**src/rtl/bin2bcd_seq.sv**
```systemverilog
// -----------------------------------------------------------------------------
// bin2bcd_seq
//   Sequential binary-to-BCD converter (shift-add-3 / double-dabble) that
//   processes one operand bit per clock. It turns a binary count into a
//   packed BCD word for the downstream doubleBCD stage. It also flags operands
//   above MAX_OK, which doubleBCD cannot accept.
//
// Handshake:
//   A conversion is requested by holding start high on a rising edge while
//   busy is low (state IDLE or DONE). bin_in is captured on that same edge.
//   busy stays high for exactly BIN_W cycles. done then pulses for one cycle,
//   and in that cycle bcd_out and range_err carry the new result. start seen
//   while busy is high is ignored. bcd_out and range_err keep their values
//   until the next done.
//
// Ports:
//   clk        in   1          rising-edge clock
//   reset      in   1          synchronous active-high reset (overrides start)
//   start      in   1          conversion request, sampled only while busy==0
//   bin_in     in   BIN_W      binary operand, captured on an accepted start
//   busy       out  1          conversion in progress (state SHIFT)
//   done       out  1          one-cycle result-valid pulse (state DONE)
//   bcd_out    out  4*DIGITS   packed BCD result, digit 0 in [3:0]
//   range_err  out  1          captured operand was greater than MAX_OK
// -----------------------------------------------------------------------------
module bin2bcd_seq #(
    parameter int          BIN_W  = 9,
    parameter int          DIGITS = 3,
    parameter int unsigned MAX_OK = 499
) (
    input  logic                  clk,
    input  logic                  reset,
    input  logic                  start,
    input  logic [BIN_W-1:0]      bin_in,
    output logic                  busy,
    output logic                  done,
    output logic [4*DIGITS-1:0]   bcd_out,
    output logic                  range_err
);

    localparam int ACC_W = 4 * DIGITS;
    localparam int CNT_W = $clog2(BIN_W + 1);

    typedef enum logic [1:0] {
        IDLE  = 2'd0,
        SHIFT = 2'd1,
        DONE  = 2'd2
    } state_t;

    state_t             state;
    state_t             state_next;

    logic [ACC_W-1:0]   acc;
    logic [ACC_W-1:0]   acc_adj;
    logic [ACC_W-1:0]   acc_shift;
    logic [BIN_W-1:0]   bin_sr;
    logic [CNT_W-1:0]   cnt;
    logic               err_pend;
    logic               accept;
    logic               last_shift;

    // ---------------------------------------------------------------------
    // FSM: state register
    // ---------------------------------------------------------------------
    always_ff @(posedge clk) begin
        if (reset) begin
            state <= IDLE;
        end else begin
            state <= state_next;
        end
    end

    // ---------------------------------------------------------------------
    // FSM: next state and decoded outputs
    // ---------------------------------------------------------------------
    always_comb begin
        state_next = state;
        accept     = 1'b0;
        last_shift = 1'b0;
        busy       = 1'b0;
        done       = 1'b0;
        case (state)
            IDLE: begin
                if (start) begin
                    accept     = 1'b1;
                    state_next = SHIFT;
                end
            end
            SHIFT: begin
                busy = 1'b1;
                // cnt==1 before the edge means it reaches 0 on this edge.
                if (cnt == CNT_W'(1)) begin
                    last_shift = 1'b1;
                    state_next = DONE;
                end
            end
            DONE: begin
                done = 1'b1;
                // A start in the DONE cycle is accepted directly, so
                // conversions can run back to back with no idle cycle.
                if (start) begin
                    accept     = 1'b1;
                    state_next = SHIFT;
                end else begin
                    state_next = IDLE;
                end
            end
            default: begin
                state_next = IDLE;
            end
        endcase
    end

    // ---------------------------------------------------------------------
    // Double-dabble step.
    // Every digit is corrected from its pre-shift value, all digits in
    // parallel. A digit >= 5 becomes 8..12 after +3, which still fits in
    // 4 bits, so no carry passes between digits. The corrected accumulator
    // then takes the next operand MSB as it shifts left.
    // ---------------------------------------------------------------------
    always_comb begin
        acc_adj = acc;
        for (int d = 0; d < DIGITS; d++) begin
            if (acc[4*d +: 4] >= 4'd5) begin
                acc_adj[4*d +: 4] = acc[4*d +: 4] + 4'd3;
            end
        end
        acc_shift = {acc_adj[ACC_W-2:0], bin_sr[BIN_W-1]};
    end

    // ---------------------------------------------------------------------
    // Datapath registers
    // ---------------------------------------------------------------------
    always_ff @(posedge clk) begin
        if (reset) begin
            acc       <= '0;
            bin_sr    <= '0;
            cnt       <= '0;
            err_pend  <= 1'b0;
            bcd_out   <= '0;
            range_err <= 1'b0;
        end else begin
            if (accept) begin
                acc      <= '0;
                bin_sr   <= bin_in;
                cnt      <= CNT_W'(BIN_W);
                // The operand is shifted away during conversion, so the range
                // verdict is taken at capture and held until the result is
                // published.
                err_pend <= (32'(bin_in) > MAX_OK);
            end else if (state == SHIFT) begin
                acc    <= acc_shift;
                bin_sr <= {bin_sr[BIN_W-2:0], 1'b0};
                cnt    <= cnt - CNT_W'(1);
            end

            if (last_shift) begin
                bcd_out   <= acc_shift;
                range_err <= err_pend;
            end
        end
    end

endmodule

```
**config.mk**
```make
export PLATFORM = ihp-sg13g2
export DESIGN_NAME = bin2bcd_seq
export DESIGN_NICKNAME = d
export VERILOG_FILES = /design/src/rtl/bin2bcd_seq.sv
export SDC_FILE = /design/constraint.sdc
export NUM_CORES = 1
export LEC_CHECK = 0
export BUFFER_PORTS_ARGS = -buffer_cell sg13g2_buf_2
export CAP_MARGIN = 20
export CORE_MARGIN = 22
export CORE_UTILIZATION = 45
export DETAILED_ROUTE_END_ITERATION = 10
export PLACE_DENSITY = 0.77
export SYNTH_ARGS = -nofsm -noshare
export SYNTH_HDL_FRONTEND = slang
export SYNTH_SLANG_ARGS = --single-unit
```
**constraint.sdc**
```tcl
create_clock -name clk -period 1 [get_ports clk]
set_clock_uncertainty 0.1 [all_clocks]
set_input_delay 0.1 -clock clk [delete_from_list [all_inputs] [get_ports clk]]
set_output_delay 0.1 -clock clk [all_outputs]
set_load 0.005 [all_outputs]
```
==> out/results.tsv, run 1 <==
stage	metric	value	unit
status	status	complete, but fails checks	
status	failing checks	setup timing	
sta	final setup margin	-67.2	ps
critical_path	Worst EP arrival	1080	ps
grt	grt total ovfl	0	
clock_tree	CTS tree	built	
yosys	synth unique cells	32	
final_layout	Area Growth Syn to Fin	37.9	%
grt	global-route wire length before repair	11.1	mm
grt	vias in the first global route	1877	
drt	vias per cell	5.42	
floorplanning	Die Wd	134	um
floorplanning	io pins	27	
drt	Post-DRT Antenna Nets	0	
critical_path	critical path startpoint category	flip-flop	
critical_path	R2R depth	5	
sta	Achievable Freq	0.937	GHz
sta	Final min period	1070	ps
final_layout	ANT cells	0	
clock_tree	CTS Buf Count	9	
critical_path	worst-path fanout max	7	
sta	Setup TNS	-397	ps
sta	count of final hold-check violations	0	
placement	GPL Wtd Cong	0.488	
pwr	P_leak	207	nW
floorplanning	Initial Util	46.9	%
hold_path	Hold Path End	acc[2]$_SDFFE_PP0P_	
critical_path	R2R setup slack	-70	ps
yosys	Synth Area per Inst	16.6	um^2
placement	IO buf count	26	
final_layout	fin nets	351	
floorplanning	row count	23	
sta	RSZ-0062 raised after global routing	yes	
final_layout	filler instances	387	
sta	Slew Viols, Final	0	
clock_tree	Clk Latency, worst-skew pair	230	ps
critical_path	crit end category	flip-flop	
hold_path	Worst Hold Depth	4	
critical_path	Worst Path Required	1010	ps
clock_tree	clk root buf	buf_4	
floorplanning	Die Y	134	um
final_layout	share of layout cells above drive strength 1	26.7	%
pwr	PD cells	718	nW/um^2
sta	worst slew pin tran	208	ps
pwr	maximum vdd drop	6.62	mV
clock_tree	H-tree depth	3	
drt	final wirelength	7.40	mm
yosys	yosys warns	1	
hold_path	min-delay worst type	input port to flip-flop	
placement	dpl hpwl	5.11	mm
placement	placed cell area	4460	um^2
sta	max-fanout violation count	0	
yosys	Main synth FF type	dfrbpq_1	
yosys	Yosys reg bits	41	
drt	DR vias	1863	
yosys	Seq/Total Area, Yosys	54.6	%
hold_path	hold path start	reset	
drt	number of remaining DRC errors	0	
final_layout	FF+latch area	2010	um^2
critical_path	reg2reg start	cnt[1]$_SDFFE_PP0P_	
sta	Slew headroom	91.7	%
grt	Global Route Usage Sum	5.56	%
yosys	Syn Inst Count	222	
grt	pin count of the biggest net entering global routing	9	
final_layout	post-route cell area	5070	um^2
drt	Routed WL per cell	21.5	um
sta	final worst-path cycle share	107	%
critical_path	r2r endpoint	bcd_out[11]$_SDFFE_PP0P_	
floorplanning	die area	18100	um^2
yosys	mapped cell area	3680	um^2
run	Max Cap Violations	0	
critical_path	CP Class	flip-flop to flip-flop	
final_layout	area of the multi-input gates	1620	um^2
floorplanning	CORE AREA	7850	um^2
drt	drt initial violations	90	
drt	Initial DRT Pass Iterations	4	
sta	setup violators final	11	
clock_tree	clock buffer depth	2	
clock_tree	clock-pin slew on the worst setup and hold paths	40	ps
floorplanning	Tap Count	0	
placement	Placement Setup Slack	-73.5	ps
grt	antenna violations before repair	0	
clock_tree	clock sinks	41	
-- synth_stat cells, types with 2 or more instances --
master | instances | area, um^2
a21oi_1 | 17 | 154
nor2b_1 | 3 | 27.2
nor2_2 | 2 | 21.8
nor3_2 | 2 | 32.7
buf_1 | 7 | 50.8
o21ai_1 | 32 | 290
nand2_1 | 9 | 65.3
xnor2_1 | 4 | 58.1
or2_1 | 3 | 27.2
and3_1 | 2 | 25.4
mux2_1 | 2 | 36.3
inv_1 | 6 | 32.7
nor2_1 | 40 | 290
a21oi_2 | 2 | 29.0
and2_1 | 4 | 36.3
a22oi_1 | 8 | 86.8
nor3_1 | 18 | 163
nand2b_1 | 3 | 27.2
nand2_2 | 3 | 32.7
dfrbpq_1 | 41 | 2010
nand3_1 | 3 | 27.2
-- cells in the final DEF (no fill, tap or decap), types with 4 or more instances in the layout --
cell type,count
a21oi_1,17
a22oi_1,8
and2_1,4
buf_1,19
buf_2,38
buf_4,10
buf_8,8
dfrbpq_1,38
dlygate4sd3_1,7
inv_1,12
nand2_1,7
nand2_2,5
nor2_1,36
nor2_2,6
nor3_1,10
nor3_2,10
o21ai_1,32
tiehi,41
xnor2_1,4
-- how the worst max path moves through the flow --
stage                                     endpoint  cells past startpoint                   from  slack [ps]
after detailed placement   bcd_out[7]$_SDFFE_PP0P_                      4  state[0]$_SDFFE_PP0P_         -70
after floorplan            bcd_out[0]$_SDFFE_PP0P_                      5    cnt[1]$_SDFFE_PP0P_         -90
final                     bcd_out[11]$_SDFFE_PP0P_                      5    cnt[1]$_SDFFE_PP0P_         -70
after global routing       bcd_out[3]$_SDFFE_PP0P_                      4    cnt[1]$_SDFFE_PP0P_        -110
after CTS                  bcd_out[3]$_SDFFE_PP0P_                      4    cnt[1]$_SDFFE_PP0P_         -70
after global placement     bcd_out[3]$_SDFFE_PP0P_                      4    cnt[1]$_SDFFE_PP0P_         -60
-- per-layer routing --
| metal | GRT usage (%) | wire length, um | up-vias |
|---|---|---|---|
| Metal5 | 0 | 0 | - |
| Metal4 | 0 | 339 | 0 |
| Metal3 | 8.63 | 3040 | 66 |
| Metal2 | 14.3 | 4020 | 797 |
| Metal1 | - | - | 1000 |
-- repair_timing --
| action | in CTS | in global routing |
|---|---|---|
| pin swaps | 4 | 7 |
| hold buffers | 7 | 0 |
| hold endpoints to repair | 9 | 0 |
| setup endpoints to repair | 26 | 40 |
| gates cloned | 0 | 0 |
| setup buffers | 2 | 6 |
| resized for setup | 17 | 26 |
-- sequential cells by signal, summed over array words and instances, names as in the netlist --
name	count
bin_sr	9
range_err	1
cnt	4
state	2
bcd_out	12
acc	12
err_pend	1
-- worst max-delay path: stages (launching register included) --
cell	delay [ps]
dfrbpq_1	180
or2_2	150
or4_2	290
buf_1	110
nor3_2	90
nor2_1	40
-- area by class of cell --
type	count	share of cell area (%)
inverters	6	0.680
clock buffers	9	2.58
clock inverters	7	0.751
tie cells	41	5.87
repair buffers	76	18.5
multi-input cells	164	32.0
flip-flops and latches	41	39.7
-- cell families after synthesis --
| kind of cell | count (synthesis) | share of synthesized area, % |
|---|---|---|
| other | 1 | 0.197 |
| multiplexers | 2 | 0.987 |
| AND/OR/NAND/NOR | 98 | 23.4 |
| XOR/XNOR | 4 | 1.58 |
| buffers and inverters | 16 | 3.55 |
| flip-flops | 41 | 54.6 |
| AO/OA/AOI/OAI | 60 | 15.6 |
-- stage by stage --
| stage | total power, W | util, % | cells | hold slack, ps |
|---|---|---|---|---|
| finish | 0.00364 | 64.7 | 344 | 43.1 |
| detailed placement | 0.00279 | 56.9 | 314 | 176 |
| global route | 0.00376 | 64.7 | 344 | 29.8 |
| CTS | 0.00357 | 61.9 | 339 | 12.6 |
| floorplan | 0.00263 | - | 262 | 56.3 |
| global placement | 0.00278 | 56.9 | 314 | 182 |
-- power by group --
| part | total [W] | internal (W) | switching [W] |
|---|---|---|---|
| Clock | 0.000734 | 0.000352 | 0.000382 |
| Sequential | 0.00240 | 0.00234 | 0.0000518 |
| Combinational | 0.000512 | 0.000260 | 0.000252 |
| Total | 0.00364 | 0.00296 | 0.000685 |
No activity file was read; power rests on OpenSTA's default activity.
==> run 2: changes to the inputs <==
--- a/config.mk
+++ b/config.mk
@@ -14,3 +14,4 @@
 export SYNTH_ARGS = -nofsm -noshare
 export SYNTH_HDL_FRONTEND = slang
 export SYNTH_SLANG_ARGS = --single-unit
+export TNS_END_PERCENT = 5
==> run 2 against run 1 <==
Against the previous run: the flow still finishes with violations (setup timing); critical path depth rose by 1; wire length rose by 0.19%; non-clock buffer count fell by 4.
==> out/results.tsv, run 2 (same netlist as run 1, synthesis figures left out) <==
stage	metric	value	unit	change
sta	final worst-path cycle share	107	%	+0.41 points
clock_tree	clock buffer depth	2		unchanged
critical_path	reg2reg start	cnt[2]$_SDFFE_PP0P_		
final_layout	fin nets	347		-1.1%
drt	Initial DRT Pass Iterations	4		unchanged
sta	Achievable Freq	0.933	GHz	-0.38%
clock_tree	clock-pin slew on the worst setup and hold paths	50	ps	about the same
final_layout	post-route cell area	4990	um^2	-1.6%
drt	DR vias	1885		+1.2%
final_layout	top flop regs	acc: 12 flops, bcd_out: 12 flops, bin_sr: 9 flops		
pwr	Switching Share	19.1	%	+0.31 points
status	failing checks	setup timing		
drt	Routed Metal4 length	261	um	-23%
hold_path	min-delay worst type	input port to flip-flop		
drt	vias per cell	5.54		+2.4%
critical_path	CP cell instances	or2_2 > or4_2 > buf_2 > buf_8 > nor2_2 > nor2_1		
sta	setup violators final	13		+2
final_layout	Area Growth Syn to Fin	35.7	%	
sta	worst slew pin tran	242	ps	+33.1 ps
floorplanning	die area	18100	um^2	unchanged
clock_tree	Clk Latency, worst-skew pair	230	ps	about the same
critical_path	crit end category	flip-flop		
placement	GPL Wtd Cong	0.488		about the same
final_layout	fin cells	340		-1.2%
drt	Metal3 routed WL	3.16	mm	+3.6%
final_layout	ANT cells	0		unchanged
pwr	sw power	0.000690	W	+0.63%
drt	number of remaining DRC errors	0		unchanged
final_layout	commonest non-fill, non-tap cell in the layout	tiehi		
grt	grt total ovfl	0		unchanged
grt	global-route wire length before repair	11.4	mm	+2.9%
sta	WHS	23.6	ps	-19.5 ps
critical_path	cell depth of the worst setup path	6		+1
floorplanning	CORE AREA	7850	um^2	unchanged
pwr	combinational fraction of design power	12.8	%	-1.3 points
clock_tree	H-tree depth	3		unchanged
clock_tree	CTS tree	built		
drt	wl on Metal2	4.00	mm	-0.47%
critical_path	CP endpoint	bcd_out[8]$_SDFFE_PP0P_		
critical_path	critical path startpoint category	flip-flop		
status	status	complete, but fails checks		
sta	Slew headroom	90.4	%	-1.3 points
run	Max Cap Violations	0		unchanged
critical_path	Worst Path Required	1010	ps	about the same
final_layout	fin util	63.6	%	-1.0 points
grt	antenna violations before repair	0		unchanged
placement	Placed Cells	311		-0.96%
critical_path	CP max stage cell	or4_2		
pwr	P_leak	208	nW	+0.29%
clock_tree	CTS Buf Count	9		unchanged
grt	pin count of the biggest net entering global routing	9		unchanged
critical_path	R2R depth	6		+1
floorplanning	Die Y	134	um	unchanged
placement	IO buf count	26		unchanged
final_layout	share of layout cells above drive strength 1	28.5	%	+1.8 points
sta	final setup margin	-71.2	ps	-4.10 ps
drt	final wirelength	7.42	mm	+0.19%
grt	vias in the first global route	1888		+0.59%
drt	Routed WL per cell	21.8	um	+1.4%
pwr	Clk pwr share	20.8	%	+0.7 points
sta	Slew Viols, Final	0		unchanged
floorplanning	Initial Util	46.9	%	unchanged
drt	Post-DRT Antenna Nets	0		unchanged
pwr	PD cells	722	nW/um^2	+0.62%
sta	Final min period	1070	ps	+4.10 ps
floorplanning	io pins	27		unchanged
sta	count of final hold-check violations	0		unchanged
pwr	maximum vdd drop	5.14	mV	-22%
critical_path	Crit path buffers/inverters	2		+1
clock_tree	clk root buf	buf_4		
floorplanning	Die Wd	134	um	unchanged
critical_path	r2r endpoint	bcd_out[8]$_SDFFE_PP0P_		
floorplanning	Tap Count	0		unchanged
sta	RSZ-0062 raised after global routing	yes		
critical_path	max incr delay on CP	250	ps	-40 ps
sta	max-fanout violation count	0		unchanged
critical_path	largest delay contributor family on the critical path	simple AND/OR/NAND/NOR gates		
grt	Global Route Usage Sum	5.81	%	+0.26 points
final_layout	leading cell types in the layout, fill and taps excluded	tiehi (41), dfrbpq_1 (39), nor2_1 (36), buf_2 (36), o21ai_1 (32)		
critical_path	R2R setup slack	-70	ps	about the same
pwr	internal power	0.00292	W	-1.4%
floorplanning	row count	23		unchanged
clock_tree	clock sinks	41		unchanged
critical_path	CP startpoint	cnt[2]$_SDFFE_PP0P_		
critical_path	worst-path fanout max	3		-4
drt	drt initial violations	93		+3.3%
pwr	Flop pwr share	66.4	%	+0.6 points
critical_path	Worst EP arrival	1080	ps	about the same
critical_path	CP Class	flip-flop to flip-flop		
placement	dpl hpwl	5.40	mm	+5.7%
placement	placed cell area	4410	um^2	-1.2%
[run 2: cell type report]
type                    instances  area [um^2]
fillers                       395         2850
flip-flops and latches         41         2010
multi-input cells             164         1670
repair buffers                 72          811
tie cells                      41          298
clock buffers                   9          131
clock inverters                 7         38.1
inverters                       6         34.5
[run 2: timing repair]
action | in CTS | in global routing
hold endpoints to repair | 8 | 0
setup buffers | 3 | 5
hold buffers | 6 | 0
endpoints found under the setup margin | 28 | 38
gates resized for setup | 17 | 28
pin swaps | 1 | 2
[run 2: worst register-to-register path, delay by kind of cell (launching register included)]
| kind | cells | stage delay [ps] |
|---|---|---|
| and+or+nand+nor | 4 | 490 |
| DFF | 1 | 180 |
| buffers and inverters | 2 | 190 |
[run 2: power groups by stage]
stage | clock network [W] | registers, W | logic (W)
floorplan | 0 | 0.00241 | 0.000221
global placement | 0 | 0.00242 | 0.000351
detailed placement | 0 | 0.00242 | 0.000361
CTS | 0.000762 | 0.00239 | 0.000406
global route | 0.000838 | 0.00240 | 0.000505
finish | 0.000750 | 0.00240 | 0.000461
[run 2: metrics by stage]
stage	setup TNS [ps]	total power (W)	setup WS, ps
after detailed placement	-462	0.00278	-52.9
after floorplan	-693	0.00263	-92.3
final	-554	0.00361	-71.2
after CTS	-345	0.00356	-42.8
after global routing	-1460	0.00374	-117
after global placement	-246	0.00277	-40.7
[run 2: worst min-delay path by stage]
stage,from,end,depth (start not counted)
finish,bin_in[4],bin_sr[4]$_SDFFE_PP0P_,3
global placement,reset,cnt[3]$_SDFFE_PP0P_,2
floorplan,reset,bcd_out[3]$_SDFFE_PP0P_,1
detailed placement,reset,cnt[0]$_SDFFE_PP0P_,2
CTS,bin_in[3],bin_sr[3]$_SDFFE_PP0P_,3
global route,bin_in[4],err_pend$_SDFFE_PP0P_,5
[run 2: routing by layer]
| metal | vias up | global-route usage [%] | part of all wire (%) |
|---|---|---|---|
| Metal2 | 844 | 15.3 | 54 |
| Metal3 | 52 | 8.75 | 43 |
| Metal4 | 0 | 0.0530 | 3.5 |
| Metal1 | 989 | - | - |
| Metal5 | - | 0 | 0 |
